===== src/rtl/expr_vector_sequencer_pkg.sv =====
// Shared types, widths and helper functions for the expression vector sequencer.
package expr_vector_sequencer_pkg;

  localparam int unsigned OPND_W = 30;
  localparam int unsigned Y_W    = 90;
  localparam int unsigned SIG_W  = 32;
  localparam int unsigned LFSR_W = 64;

  // Fibonacci taps 64,63,61,60 expressed as zero-based bit masks.
  localparam logic [LFSR_W-1:0] LFSR_TAPS = 64'hD800_0000_0000_0000;
  // MISR feedback from sig[31], sig[21], sig[1], sig[0].
  localparam logic [SIG_W-1:0]  MISR_TAPS = 32'h8020_0003;

  // Operand packing {x5,x4,x3,x2,x1,x0}: field LSB positions and widths.
  localparam int unsigned OPND_FIELD_LSB [6] = '{0, 4, 9, 15, 19, 24};
  localparam int unsigned OPND_FIELD_W   [6] = '{4, 5, 6, 4, 5, 6};

  typedef enum logic [2:0] {
    StIdle,
    StApply,
    StSettle,
    StCheck,
    StDone
  } state_e;

  function automatic logic [LFSR_W-1:0] lfsr_next(input logic [LFSR_W-1:0] s);
    return {s[LFSR_W-2:0], ^(s & LFSR_TAPS)};
  endfunction

  function automatic logic [SIG_W-1:0] misr_next(input logic [SIG_W-1:0] sig,
                                                 input logic [Y_W-1:0]   y);
    return {sig[SIG_W-2:0], ^(sig & MISR_TAPS)} ^ y[31:0] ^ y[63:32] ^ {6'b0, y[89:64]};
  endfunction

endpackage


===== src/rtl/expr_vector_sequencer_if.sv =====
// Control/result and operand/result bus between regression control, sequencer and datapaths.
interface expr_vector_sequencer_if
  import expr_vector_sequencer_pkg::*;
#(
  parameter int unsigned IDX_W = 16
);

  logic             start;
  logic [IDX_W-1:0] num_vectors;
  logic [31:0]      seed;
  logic [OPND_W-1:0] opnd_a;
  logic [OPND_W-1:0] opnd_b;
  logic [Y_W-1:0]   y_dut;
  logic [Y_W-1:0]   y_ref;
  logic             busy;
  logic             done;
  logic [IDX_W-1:0] mismatch_count;
  logic             first_fail_valid;
  logic [IDX_W-1:0] first_fail_idx;
  logic [SIG_W-1:0] signature;

  modport master (
    output start, num_vectors, seed, y_dut, y_ref,
    input  opnd_a, opnd_b, busy, done, mismatch_count, first_fail_valid, first_fail_idx,
           signature
  );

  modport slave (
    input  start, num_vectors, seed, y_dut, y_ref,
    output opnd_a, opnd_b, busy, done, mismatch_count, first_fail_valid, first_fail_idx,
           signature
  );

endinterface


===== src/rtl/expr_vector_sequencer_lfsr64.sv =====
// 64-bit Fibonacci LFSR with synchronous load (priority) and single-step advance.
module lfsr64
  import expr_vector_sequencer_pkg::*;
(
  input  logic              clk,
  input  logic              rst_n,
  input  logic              load_i,
  input  logic [LFSR_W-1:0] seed_i,
  input  logic              step_i,
  output logic [LFSR_W-1:0] state_o
);

  logic [LFSR_W-1:0] state_q, state_d;

  always_comb begin
    state_d = state_q;
    if (load_i) begin
      state_d = seed_i;
    end else if (step_i) begin
      state_d = lfsr_next(state_q);
    end
  end

  always_ff @(posedge clk or negedge rst_n) begin
    if (!rst_n) begin
      state_q <= '0;
    end else begin
      state_q <= state_d;
    end
  end

  assign state_o = state_q;

endmodule


===== src/rtl/expr_vector_sequencer.sv =====
// Applies LFSR operand vectors to DUT and golden datapaths, checks results, builds a MISR.
module expr_vector_sequencer
  import expr_vector_sequencer_pkg::*;
#(
  parameter int unsigned SETTLE_CYCLES = 2,
  parameter int unsigned IDX_W         = 16
) (
  input  logic                   clk,
  input  logic                   rst_n,
  expr_vector_sequencer_if.slave bus_io
);

  state_e            state_q, state_d;
  logic [IDX_W-1:0]  idx_q, idx_d;
  logic [IDX_W-1:0]  nvec_q, nvec_d;
  logic [7:0]        cnt_q, cnt_d;
  logic [OPND_W-1:0] opa_q, opa_d;
  logic [OPND_W-1:0] opb_q, opb_d;
  logic              busy_q, busy_d;
  logic              done_q, done_d;
  logic [IDX_W-1:0]  mcount_q, mcount_d;
  logic              ffv_q, ffv_d;
  logic [IDX_W-1:0]  ffi_q, ffi_d;
  logic [SIG_W-1:0]  sig_q, sig_d;

  logic              lfsr_load;
  logic              lfsr_step;
  logic [LFSR_W-1:0] lfsr_state;
  logic              unused_lfsr_msbs;

  lfsr64 u_lfsr (
    .clk     (clk),
    .rst_n   (rst_n),
    .load_i  (lfsr_load),
    .seed_i  ({bus_io.seed, ~bus_io.seed}),
    .step_i  (lfsr_step),
    .state_o (lfsr_state)
  );

  assign unused_lfsr_msbs = ^lfsr_state[63:60];

  always_comb begin
    state_d   = state_q;
    idx_d     = idx_q;
    nvec_d    = nvec_q;
    cnt_d     = cnt_q;
    opa_d     = opa_q;
    opb_d     = opb_q;
    busy_d    = busy_q;
    done_d    = 1'b0;
    mcount_d  = mcount_q;
    ffv_d     = ffv_q;
    ffi_d     = ffi_q;
    sig_d     = sig_q;
    lfsr_load = 1'b0;
    lfsr_step = 1'b0;

    // busy covers the done pulse cycle, then drops.
    if (done_q) begin
      busy_d = 1'b0;
    end

    unique case (state_q)
      StIdle: begin
        // busy_q is still high during the done pulse; a start there is ignored.
        if (bus_io.start && !busy_q) begin
          lfsr_load = 1'b1;
          idx_d     = '0;
          nvec_d    = bus_io.num_vectors;
          mcount_d  = '0;
          ffv_d     = 1'b0;
          ffi_d     = '0;
          sig_d     = '0;
          busy_d    = 1'b1;
          state_d   = (bus_io.num_vectors == '0) ? StDone : StApply;
        end
      end
      StApply: begin
        opa_d   = lfsr_state[29:0];
        opb_d   = lfsr_state[59:30];
        cnt_d   = 8'(SETTLE_CYCLES);
        state_d = StSettle;
      end
      StSettle: begin
        cnt_d = cnt_q - 8'd1;
        if (cnt_q == 8'd1) begin
          state_d = StCheck;
        end
      end
      StCheck: begin
        if (bus_io.y_dut != bus_io.y_ref) begin
          mcount_d = mcount_q + IDX_W'(1);
          if (!ffv_q) begin
            ffv_d = 1'b1;
            ffi_d = idx_q;
          end
        end
        sig_d     = misr_next(sig_q, bus_io.y_dut);
        lfsr_step = 1'b1;
        if (idx_q == nvec_q - IDX_W'(1)) begin
          state_d = StDone;
        end else begin
          idx_d   = idx_q + IDX_W'(1);
          state_d = StApply;
        end
      end
      StDone: begin
        done_d  = 1'b1;
        state_d = StIdle;
      end
      default: state_d = StIdle;
    endcase
  end

  always_ff @(posedge clk or negedge rst_n) begin
    if (!rst_n) begin
      state_q  <= StIdle;
      idx_q    <= '0;
      nvec_q   <= '0;
      cnt_q    <= '0;
      opa_q    <= '0;
      opb_q    <= '0;
      busy_q   <= 1'b0;
      done_q   <= 1'b0;
      mcount_q <= '0;
      ffv_q    <= 1'b0;
      ffi_q    <= '0;
      sig_q    <= '0;
    end else begin
      state_q  <= state_d;
      idx_q    <= idx_d;
      nvec_q   <= nvec_d;
      cnt_q    <= cnt_d;
      opa_q    <= opa_d;
      opb_q    <= opb_d;
      busy_q   <= busy_d;
      done_q   <= done_d;
      mcount_q <= mcount_d;
      ffv_q    <= ffv_d;
      ffi_q    <= ffi_d;
      sig_q    <= sig_d;
    end
  end

  assign bus_io.opnd_a           = opa_q;
  assign bus_io.opnd_b           = opb_q;
  assign bus_io.busy             = busy_q;
  assign bus_io.done             = done_q;
  assign bus_io.mismatch_count   = mcount_q;
  assign bus_io.first_fail_valid = ffv_q;
  assign bus_io.first_fail_idx   = ffi_q;
  assign bus_io.signature        = sig_q;

endmodule


===== src/flat_wrapper.sv =====
// flat-port wrapper written by rule: the top's interface ports become plain ports
module expr_vector_sequencer_flat import expr_vector_sequencer_pkg::*;
#(
  parameter int unsigned SETTLE_CYCLES = 2,
  parameter int unsigned IDX_W         = 16
)
  (clk, rst_n, bus_io_start, bus_io_num_vectors, bus_io_seed, bus_io_y_dut, bus_io_y_ref, bus_io_opnd_a, bus_io_opnd_b, bus_io_busy, bus_io_done, bus_io_mismatch_count, bus_io_first_fail_valid, bus_io_first_fail_idx, bus_io_signature);
  expr_vector_sequencer_if #(.IDX_W(IDX_W)) bus_io_i ();
  input  logic clk;
  input  logic rst_n;
  input wire logic [$bits(bus_io_i.start)-1:0] bus_io_start;
  input wire logic [$bits(bus_io_i.num_vectors)-1:0] bus_io_num_vectors;
  input wire logic [$bits(bus_io_i.seed)-1:0] bus_io_seed;
  input wire logic [$bits(bus_io_i.y_dut)-1:0] bus_io_y_dut;
  input wire logic [$bits(bus_io_i.y_ref)-1:0] bus_io_y_ref;
  output wire logic [$bits(bus_io_i.opnd_a)-1:0] bus_io_opnd_a;
  output wire logic [$bits(bus_io_i.opnd_b)-1:0] bus_io_opnd_b;
  output wire logic [$bits(bus_io_i.busy)-1:0] bus_io_busy;
  output wire logic [$bits(bus_io_i.done)-1:0] bus_io_done;
  output wire logic [$bits(bus_io_i.mismatch_count)-1:0] bus_io_mismatch_count;
  output wire logic [$bits(bus_io_i.first_fail_valid)-1:0] bus_io_first_fail_valid;
  output wire logic [$bits(bus_io_i.first_fail_idx)-1:0] bus_io_first_fail_idx;
  output wire logic [$bits(bus_io_i.signature)-1:0] bus_io_signature;
  assign bus_io_i.start = bus_io_start;
  assign bus_io_i.num_vectors = bus_io_num_vectors;
  assign bus_io_i.seed = bus_io_seed;
  assign bus_io_i.y_dut = bus_io_y_dut;
  assign bus_io_i.y_ref = bus_io_y_ref;
  assign bus_io_opnd_a = bus_io_i.opnd_a;
  assign bus_io_opnd_b = bus_io_i.opnd_b;
  assign bus_io_busy = bus_io_i.busy;
  assign bus_io_done = bus_io_i.done;
  assign bus_io_mismatch_count = bus_io_i.mismatch_count;
  assign bus_io_first_fail_valid = bus_io_i.first_fail_valid;
  assign bus_io_first_fail_idx = bus_io_i.first_fail_idx;
  assign bus_io_signature = bus_io_i.signature;
  expr_vector_sequencer #(.SETTLE_CYCLES(SETTLE_CYCLES), .IDX_W(IDX_W)) u_core (.clk(clk), .rst_n(rst_n), .bus_io(bus_io_i));
endmodule

===== config.mk =====
export PLATFORM = asap7
export DESIGN_NAME = expr_vector_sequencer_flat
export DESIGN_NICKNAME = d
export VERILOG_FILES = /design/src/rtl/expr_vector_sequencer_pkg.sv /design/src/rtl/expr_vector_sequencer_if.sv /design/src/rtl/expr_vector_sequencer_lfsr64.sv /design/src/rtl/expr_vector_sequencer.sv /design/src/flat_wrapper.sv
export SDC_FILE = /design/constraint.sdc
export NUM_CORES = 1
export LEC_CHECK = 0
export ABC_CLOCK_PERIOD_IN_PS = 650
export BUFFER_PORTS_ARGS = -buffer_cell BUFx2_ASAP7_75t_R
export CAP_MARGIN = 20
export CELL_PAD_IN_SITES_DETAIL_PLACEMENT = 1
export CELL_PAD_IN_SITES_GLOBAL_PLACEMENT = 1
export CORE_AREA = 2.5 2.5 27.1 27.3
export CORNER = BC
export DETAILED_ROUTE_END_ITERATION = 7
export DIE_AREA = 0 0 29.6 29.8
export HOLD_SLACK_MARGIN = 10.0
export MAX_ROUTING_LAYER = M5
export PLACE_DENSITY_LB_ADDON = 0.1
export SETUP_SLACK_MARGIN = 20.0
export SKIP_CTS_REPAIR_TIMING = 1
export SLEW_MARGIN = 15
export SYNTH_ARGS = -nofsm -noshare
export SYNTH_HDL_FRONTEND = slang
export SYNTH_SLANG_ARGS = --single-unit

===== constraint.sdc =====
# times in ps, capacitances in fF
create_clock -name clk -period 650 [get_ports clk]
set_input_delay 130 -clock clk [delete_from_list [all_inputs] [get_ports clk]]
set_output_delay 130 -clock clk [all_outputs]
set_load 3 [all_outputs]

==> results of run 1 <==
cells by family (layout without fill, tap and decap cells):
family	after synthesis	in the layout	synth area share, %
AO/OA/AOI/OAI	375	375	20.2
XOR/XNOR	204	204	15.7
flip-flops	234	234	42.4
other	1	234	0.0209
buffers and inverters	276	584	7.37
AND/OR/NAND/NOR	316	316	14.3
routing by layer:
metal  wire [um]  share of wire, %  global-route usage (%)
M2          2430                38                    18.2
M3          2880                44                    16.0
M4           792                12                    4.95
M5           373               5.8                    2.96
M6             0                 0                       -
M7             0                 0                       -
worst max-delay path by stage:
stage | from | to | slack, ps | cells past startpoint
final | u_core.state_q[1] | u_core.bus_io.first_fail_idx[8] | 222 | 6
after global routing | u_core.state_q[1] | u_core.bus_io.first_fail_idx[10] | 207 | 6
after CTS | u_core.state_q[1] | u_core.bus_io.first_fail_idx[8] | 226 | 6
after detailed placement | u_core.state_q[1] | u_core.bus_io.first_fail_idx[8] | 228 | 6
after global placement | u_core.state_q[1] | u_core.bus_io.first_fail_idx[8] | 237 | 6
after floorplan | bus_io_y_ref[49] | u_core.bus_io.mismatch_count[8] | 312 | 9
registers in the layout, indices dropped and copies added, names as in the netlist:
register,count
u_core.bus_io.busy,1
u_core.bus_io.done,1
u_core.bus_io.first_fail_idx,16
u_core.bus_io.first_fail_valid,1
u_core.bus_io.mismatch_count,16
u_core.bus_io.opnd_a,30
u_core.bus_io.opnd_b,30
u_core.bus_io.signature,32
u_core.cnt_q,8
u_core.idx_q,16
u_core.nvec_q,16
u_core.state_q,3
u_core.u_lfsr.state_o,64
power by group through the flow:
stage / Sequential [uW] / Combinational (uW) / Clock, uW
2_1_floorplan: 985 / 1330 / 0
3_3_place_gp: 1030 / 1590 / 0
3_5_place_dp: 1030 / 1600 / 0
4_1_cts: 1020 / 1600 / 429
5_1_grt: 1030 / 1680 / 444
6_report: 1010 / 1590 / 418
stage by stage:
stage | utilization, % | total power [uW] | instances | instance area (um^2)
floorplan | - | 2320 | 1639 | 219
global placement | 40.6 | 2620 | 2104 | 245
detailed placement | 40.6 | 2630 | 2104 | 245
CTS | 41.6 | 3050 | 2128 | 250
global route | 41.6 | 3150 | 2129 | 251
finish | 41.6 | 3020 | 2129 | 251
cell type report:
cell class                      instances  area, um^2  share of cell area [%]
Multi-Input combinational cell        895         105                    41.9
Tie cell                              234        10.2                    4.08
Clock buffer                           17        4.72                    1.88
Clock inverter                          7       0.846                   0.337
Inverter                              194        8.50                    3.39
Sequential cell                       234        88.7                    35.4
Timing Repair Buffer                  366        27.3                    10.9
Tap cell                              182        5.31                    2.12
cells in the mapped netlist, drive strengths merged (33+ instances only):
library cell / n
AND2: 43
AND3: 40
AO21: 94
AO32: 50
BUF: 82
DFFASRHQN: 234
INV: 194
NAND2: 94
OA21: 83
OA211: 33
OAI21: 49
XNOR2: 107
XOR2: 97
critical path, cell delays in order (launching register included):
cell and delay, ps:
DFFASRHQNx1 69, NOR2x2 89, AND2x2 82, AO21x1 26, OA21x2 48, OAI21x1 46
AO32x1 38
==> results.yml, run 1 <==
drt:
  drtIter0Drc: 342
  vias_per_cell: 7.16
  vias: 15300
  drc_errors: 0
  firstDrtPassIters: 4
  wl_per_cell_um: 3.04
  postRouteAntennaNets: 0
  routed_wl_mm: 6.47
setup_path:
  end_kind: "register"
  worstPathMaxFanout: 67
  arrival_ps: 486
  cp_data_required_time_ps: 708
  rrSetupSlack_ps: 222
  start_kind: "register"
  r2r_end: "u_core.bus_io.first_fail_idx[8]"
  critPathKind: "reg2reg"
  rr_worst_depth: 6
  reg2reg_from: "u_core.state_q[1]"
worst_hold_path:
  hold_path_depth: 1
  whs_endpoint: "u_core.u_lfsr.state_o[63]"
  worstHoldStart: "u_core.u_lfsr.state_o[63]"
  hold_path.class: "reg2reg"
synth:
  synth_warnings: 1
  ys_seq_area_share_pct: 42.4
  syn_avg_cell_area_um2: 0.149
  synth_area_leader_cell: "DFFASRHQNx1"
  syn_inst: 1406
  ys_ff_latch: 234
  synthFlopType: "DFFASRHQNx1"
  ys_async_sr_fraction_pct: 100
  synth_cell_types: 42
  syn_area_um2: 209
  synth_area_leaders: "DFFASRHQNx1, XNOR2x2, XOR2x2"
  synth_top_area_share_pct: 42.4
power_and_ir_drop:
  power_density_nw_per_um2: 12100
  p_seq_share_pct: 33.5
  pwr-share-comb_pct: 52.7
  switching_share_pct: 38.5
  intPower_uw: 1860
  vdd_drop_max_mv: 3.49
  clock_power_share_pct: 13.8
  switchingPower_uw: 1170
  leakagePower_uw: 0.134
floorplan:
  die_w_um: 29.6
  io_pins: 358
  die_h_um: 29.8
  num_rows: 91
  die-area_um2: 882
  core_um2: 602
  start_util_pct: 34.7
run_status:
  status: "finished clean"
sta:
  hold_violations: 0
  relSlewSlack_pct: 20.8
  setup_viol: 0
  skew_ps: 8.05
  slew_viol_final: 0
  rsz0062_at_grt: "no"
  fin_crit_ps: 428
  timing.fmax_mhz: 2340
  worst_hold_slack_ps: 40.1
  period_share_pct: 65.8
  worst_pin_slew_ps: 254
  tns_ps: 0
  setup_ws_ps: 222
layout:
  final_cell_mix: "BUFx2, DFFASRHQNx1, TIEHIx1"
  final_common_cell: "BUFx2"
  n_fill_cell: 3772
  n_antenna_cell: 0
  nets: 2171
  syn_to_final_growth_pct: 20.0
  drive_gt1_share_pct: 41.4
global_routing:
  grt_max_degree: 101
  grt_overflow: 0
  grt_pass1_vias: 14600
  grt_usage_pct: 11.1
  grt_pass1_wl_mm: 9.28
clock_network:
  cts.clk_slew.worst_paths_ps: 22
  root_buffer: "BUFx8"
  clockBufferDepth: 3
  worstSkewPairLatency_ps: 67
  clkSinkCount: 234
  cts-htree-levels: 1
  cts_tree: "done"
  cts_buffers: 15
placement:
  pre_cts_slack_ps: 228
  portBuffers: 357
  place_hpwl_mm: 5.04
  gp_congestion: 0.627
flow_run:
  timing.max_cap.violations: 0
Power figures use the tool's default switching activity.
==> run 2, diff against run 1 <==
--- a/config.mk
+++ b/config.mk
@@ -5,7 +5,7 @@
 export SDC_FILE = /design/constraint.sdc
 export NUM_CORES = 1
 export LEC_CHECK = 0
-export ABC_CLOCK_PERIOD_IN_PS = 650
+export ABC_CLOCK_PERIOD_IN_PS = 370
 export BUFFER_PORTS_ARGS = -buffer_cell BUFx2_ASAP7_75t_R
 export CAP_MARGIN = 20
 export CELL_PAD_IN_SITES_DETAIL_PLACEMENT = 1
==> constraint.sdc (replaced) <==
# times in ps, capacitances in fF
create_clock -name clk -period 370 [get_ports clk]
set_input_delay 74 -clock clk [delete_from_list [all_inputs] [get_ports clk]]
set_output_delay 74 -clock clk [all_outputs]
set_load 3 [all_outputs]
==> run 2 against run 1 <==
- register-to-register slack got worse by 170 ps
- utilization increased by 0.33 points
- via count increased by 1.1%
- worst setup slack got worse by 170 ps
- worst hold slack got worse by 26 ps
- sequential power increased by 75%
- sequential share of layout area decreased by 0.28 points
- power increased by 78%
- clock skew decreased by 2.6 ps
- critical path type unchanged
- critical endpoint is now u_core.state_q[2]
- largest cell class unchanged
- highest routed layer unchanged
==> results.yml, run 2 (synthesized netlist as in run 1, its figures left out) <==
sta:
  hold_violations: 0
  slew_viol_final: 0
  timing.fmax_mhz: 3120
  period_share_pct: 86.8
  rsz0062_at_grt: "no"
  relSlewSlack_pct: 38.9
  setup_ws_ps: 49.0
  skew_ps: 5.43
  tns_ps: 0
  fin_crit_ps: 321
  setup_viol: 0
  worst_pin_slew_ps: 195
clock_network:
  root_buffer: "BUFx8"
  cts.clk_slew.worst_paths_ps: 15
  worstSkewPairLatency_ps: 65
  cts_buffers: 15
  cts-htree-levels: 1
  clkSinkCount: 234
  cts_tree: "done"
  clockBufferDepth: 3
global_routing:
  grt_usage_pct: 11.2
  grt_overflow: 0
  grt_pass1_wl_mm: 9.39
  grt_max_degree: 78
  grt_pass1_vias: 14800
drt:
  wl_per_cell_um: 3.04
  postRouteAntennaNets: 0
  vias: 15400
  drc_errors: 0
  vias_per_cell: 7.19
  drtIter0Drc: 285
  firstDrtPassIters: 4
  routed_wl_mm: 6.53
setup_path:
  worst-path-buf-inv: 1
  arrival_ps: 368
  cp_data_required_time_ps: 417
  cpPeakStageDelay_ps: 58
  worst_path_most_repeated_cell: "AND3x1"
  slowest_stage: "OR5x1"
  crit_chain: "AND4x2 > AND3x1 > XNOR2x2 > AO211x2 > OR5x1 > BUFx3 > OAI21x1 > AND3x1"
  start_kind: "register"
  end_kind: "register"
  critPathKind: "reg2reg"
  crit_family: "simple AND/OR/NAND/NOR gates"
  worstPathMaxFanout: 12
floorplan:
  num_rows: 91
  core_um2: 602
  die_h_um: 29.8
  start_util_pct: 34.7
  die_w_um: 29.6
  die-area_um2: 882
  io_pins: 358
placement:
  place_inst: 2120
  place_hpwl_mm: 5.16
  gp_congestion: 0.620
  pre_cts_slack_ps: 26.8
  portBuffers: 357
layout:
  final_cells: 2145
  n_antenna_cell: 0
  drive_gt1_share_pct: 41.9
  final_cell_mix: "BUFx2, DFFASRHQNx1, TIEHIx1"
  final_common_cell: "BUFx2"
  largest_register_ffs: 64
  nets: 2186
  syn_to_final_growth_pct: 20.9
worst_hold_path:
  hold_path.class: "in2async"
power_and_ir_drop:
  vdd_drop_max_mv: 5.64
  post-layout-total-power_uw: 5390
  leakagePower_uw: 0.136
  power_density_nw_per_um2: 21300
run_status:
  status: "finished clean"
flow_run:
  timing.max_cap.violations: 0
-- run 2: cell types whose count changed in the layout (fill, tap and decap cells not counted), sizes merged --
cell,before,now
BUF,383,404
INV,200,195
-- run 2: layer usage --
layer | up-vias | track usage [%] | wire length (um)
M7 | - | - | 0
M6 | 0 | - | 0
M5 | 0 | 2.87 | 362
M4 | 197 | 4.89 | 789
M3 | 783 | 16.3 | 2920
M2 | 8826 | 18.4 | 2460
M1 | 5620 | - | -
-- run 2: area by class of cell --
class / instances / area (um^2)
flip-flops and latches: 234 / 88.7
fillers: 3704 / 350
clock inverters: 2 / 0.437
tie cells: 234 / 10.2
repair buffers: 381 / 28.5
inverters: 194 / 8.50
well taps: 182 / 5.31
clock buffers: 23 / 5.85
multi-input cells: 895 / 105
-- run 2: worst paths after layout --
kind,from,endpoint,slack [ps],depth (start not counted)
worst max-delay path,u_core.nvec_q[0],u_core.state_q[2],49,8
worst min-delay path,rst_n,u_core.nvec_q[7],14,1
worst max register to register,u_core.nvec_q[0],u_core.state_q[2],49,8
worst min register to register,u_core.bus_io.mismatch_count[13],u_core.bus_io.mismatch_count[13],40,1
max in group asynchronous,rst_n,u_core.bus_io.signature[10],256,2
min in group clk,bus_io_seed[15],u_core.u_lfsr.state_o[47],21,2
-- run 2: metrics by stage --
stage                     utilization [%]  hold slack, ps  instance area [um^2]
after floorplan                         -            38.0                   219
after global placement               40.9            39.5                   246
after global routing                 42.0            12.7                   253
after detailed placement             40.9            40.0                   246
after CTS                            42.0            12.8                   253
final                                42.0            13.8                   253
-- run 2: where the power goes --
group,leakage [uW],internal (uW),switching (uW)
clock,0.00594,444,362
sequential,0.0267,1450,326
combinational,0.103,1440,1370
-- run 2: worst register-to-register path: stages (launching register included) --
cell and delay, ps:
DFFASRHQNx1 56, AND4x2 51, AND3x1 24, XNOR2x2 28, AO211x2 18, OR5x1 58
BUFx3 37, OAI21x1 11, AND3x1 20
==> run 3, diff against run 2 <==
--- a/config.mk
+++ b/config.mk
@@ -5,15 +5,16 @@
 export SDC_FILE = /design/constraint.sdc
 export NUM_CORES = 1
 export LEC_CHECK = 0
+export ABC_AREA = 1
 export ABC_CLOCK_PERIOD_IN_PS = 370
 export BUFFER_PORTS_ARGS = -buffer_cell BUFx2_ASAP7_75t_R
 export CAP_MARGIN = 20
 export CELL_PAD_IN_SITES_DETAIL_PLACEMENT = 1
-export CELL_PAD_IN_SITES_GLOBAL_PLACEMENT = 1
-export CORE_AREA = 2.5 2.5 27.1 27.3
+export CELL_PAD_IN_SITES_GLOBAL_PLACEMENT = 2
+export CORE_AREA = 2.5 2.5 28.1 28.3
 export CORNER = BC
 export DETAILED_ROUTE_END_ITERATION = 7
-export DIE_AREA = 0 0 29.6 29.8
+export DIE_AREA = 0 0 30.6 30.8
 export HOLD_SLACK_MARGIN = 10.0
 export MAX_ROUTING_LAYER = M5
 export PLACE_DENSITY_LB_ADDON = 0.1
==> run 3 against run 2 <==
- synthesized cell count is 8.8% higher
- utilization shrank 0.72 points
- worst setup slack worse by 6.2 ps
- critical endpoint is now u_core.idx_q[1]
- largest cell class unchanged
==> results.yml, run 3 <==
run_status:
  status: "finished clean"
layout:
  final_cell_mix: "BUFx2, DFFASRHQNx1, TIEHIx1"
  final_common_cell: "BUFx2"
  drive_gt1_share_pct: 34.6
  largest_register_ffs: 64
  syn_to_final_growth_pct: 21.1
  nets: 2323
  final_core_util_pct: 41.2
  n_antenna_cell: 0
setup_path:
  r2r_end: "u_core.idx_q[1]"
  critPathKind: "reg2reg"
  arrival_ps: 380
  end_kind: "register"
  rr_worst_depth: 7
  worstPathMaxFanout: 60
  crit_chain: "INVx1 > NOR2x1 > AND2x2 > NOR2x2 > BUFx3 > NOR2x2 > OAI21x1"
  cp_data_required_time_ps: 423
  cpPeakStageDelay_ps: 66
  worst-path-buf-inv: 2
  worst_path_most_repeated_cell: "NOR2x2"
  rrSetupSlack_ps: 43
  reg2reg_from: "u_core.state_q[0]"
  crit_family: "simple AND/OR/NAND/NOR gates"
  slowest_stage: "DFFASRHQNx1"
  start_kind: "register"
synth:
  synth_top_area_share_pct: 40.2
  synth_area_leaders: "DFFASRHQNx1, XNOR2x2, XOR2x2"
  syn_avg_cell_area_um2: 0.144
  synthFlopType: "DFFASRHQNx1"
  ys_seq_area_share_pct: 40.2
  synth_area_leader_cell: "DFFASRHQNx1"
  syn_inst: 1530
  synth_warnings: 1
  synthTopCellsByCount: "DFFASRHQNx1, INVx1, NOR2x1, XNOR2x2, NAND2x1"
  syn_area_um2: 221
  synth_cell_types: 35
  ys_ff_latch: 234
  ys_async_sr_fraction_pct: 100
power_and_ir_drop:
  p_seq_share_pct: 32.0
  leakagePower_uw: 0.138
  switching_share_pct: 42.4
  post-layout-total-power_uw: 5560
  intPower_uw: 3200
  power_density_nw_per_um2: 20800
  switchingPower_uw: 2360
  pwr-share-comb_pct: 53.6
  vdd_drop_max_mv: 5.26
  clock_power_share_pct: 14.5
clock_network:
  worstSkewPairLatency_ps: 68
  cts_tree: "done"
  clockBufferDepth: 3
  clkSinkCount: 234
  cts_buffers: 15
  cts.clk_slew.worst_paths_ps: 14
  root_buffer: "BUFx8"
  cts-htree-levels: 1
placement:
  portBuffers: 357
  gp_congestion: 0.635
  place_hpwl_mm: 5.61
  pre_cts_slack_ps: 37.3
floorplan:
  start_util_pct: 34.0
  die_h_um: 30.8
  num_rows: 94
  io_pins: 358
  core_um2: 648
  die-area_um2: 942
  die_w_um: 30.6
sta:
  skew_ps: 7.98
  fin_crit_ps: 327
  timing.fmax_mhz: 3060
  setup_viol: 0
  period_share_pct: 88.4
  setup_ws_ps: 42.8
  slew_viol_final: 0
  worst_pin_slew_ps: 155
  tns_ps: 0
  hold_violations: 0
  relSlewSlack_pct: 51.4
  rsz0062_at_grt: "no"
  worst_hold_slack_ps: 18.9
drt:
  drtIter0Drc: 363
  wl_per_cell_um: 2.90
  vias: 15900
  drc_errors: 0
  firstDrtPassIters: 4
  vias_per_cell: 6.79
  routed_wl_mm: 6.77
  postRouteAntennaNets: 0
worst_hold_path:
  whs_endpoint: "u_core.nvec_q[10]"
  hold_path.class: "in2reg"
  worstHoldStart: "bus_io_num_vectors[10]"
  hold_path_depth: 2
global_routing:
  grt_overflow: 0
  grt_pass1_wl_mm: 9.77
  grt_usage_pct: 10.9
  grt_max_degree: 81
  grt_pass1_vias: 15100
flow_run:
  timing.max_cap.violations: 0
[run 3: area by class of cell]
class	count	area, um^2
flip-flops and latches	234	88.7
tie cells	234	10.2
repair buffers	383	28.9
fillers	4063	381
clock inverters	3	0.335
clock buffers	23	5.80
inverters	238	10.5
multi-input cells	986	116
well taps	236	6.88
[run 3: cells by family after synthesis]
kind of cell | count (synthesis) | share of synthesized area (%)
buf+inv | 309 | 7.25
flops | 234 | 40.2
compound gates | 346 | 17.9
simple gates | 417 | 18.4
other cells | 1 | 0.0198
xor+xnor | 223 | 16.2
[run 3: worst max path at each step]
stage / from / end / cells past startpoint
floorplan: u_core.nvec_q[2] / u_core.state_q[0] / 11
global placement: u_core.state_q[0] / u_core.idx_q[2] / 7
detailed placement: u_core.state_q[0] / u_core.idx_q[4] / 7
CTS: u_core.state_q[0] / u_core.idx_q[4] / 7
global route: u_core.state_q[0] / u_core.idx_q[5] / 7
finish: u_core.state_q[0] / u_core.idx_q[1] / 7
[run 3: per-stage QoR]
stage / area, um^2 / std cells
global placement: 261 / 2309
finish: 267 / 2337
global route: 267 / 2337
detailed placement: 261 / 2309
floorplan: 231 / 1763
CTS: 267 / 2335
[run 3: metal layers]
layer  routed length, um  track usage (%)  vias to the layer above
M5                   374             2.92                        0
M4                   832             4.38                      218
M1                     -                -                     5875
M2                  2590             18.5                     8914
M3                  2970             15.6                      865
M6                     0                -                        0
M7                     0                -                        -
[run 3: worst register-to-register path, stage by stage, from the launching register on]
cell	delay, ps
DFFASRHQNx1	66
INVx1	30
NOR2x1	17
AND2x2	38
NOR2x2	30
BUFx3	52
NOR2x2	60
OAI21x1	21
[run 3: power groups by stage]
stage,Clock (uW),Sequential [uW],Combinational (uW)
3_3_place_gp,0,1800,2980
4_1_cts,817,1780,3010
6_report,804,1780,2980
5_1_grt,844,1810,3140
3_5_place_dp,0,1800,3010
2_1_floorplan,0,1690,2550
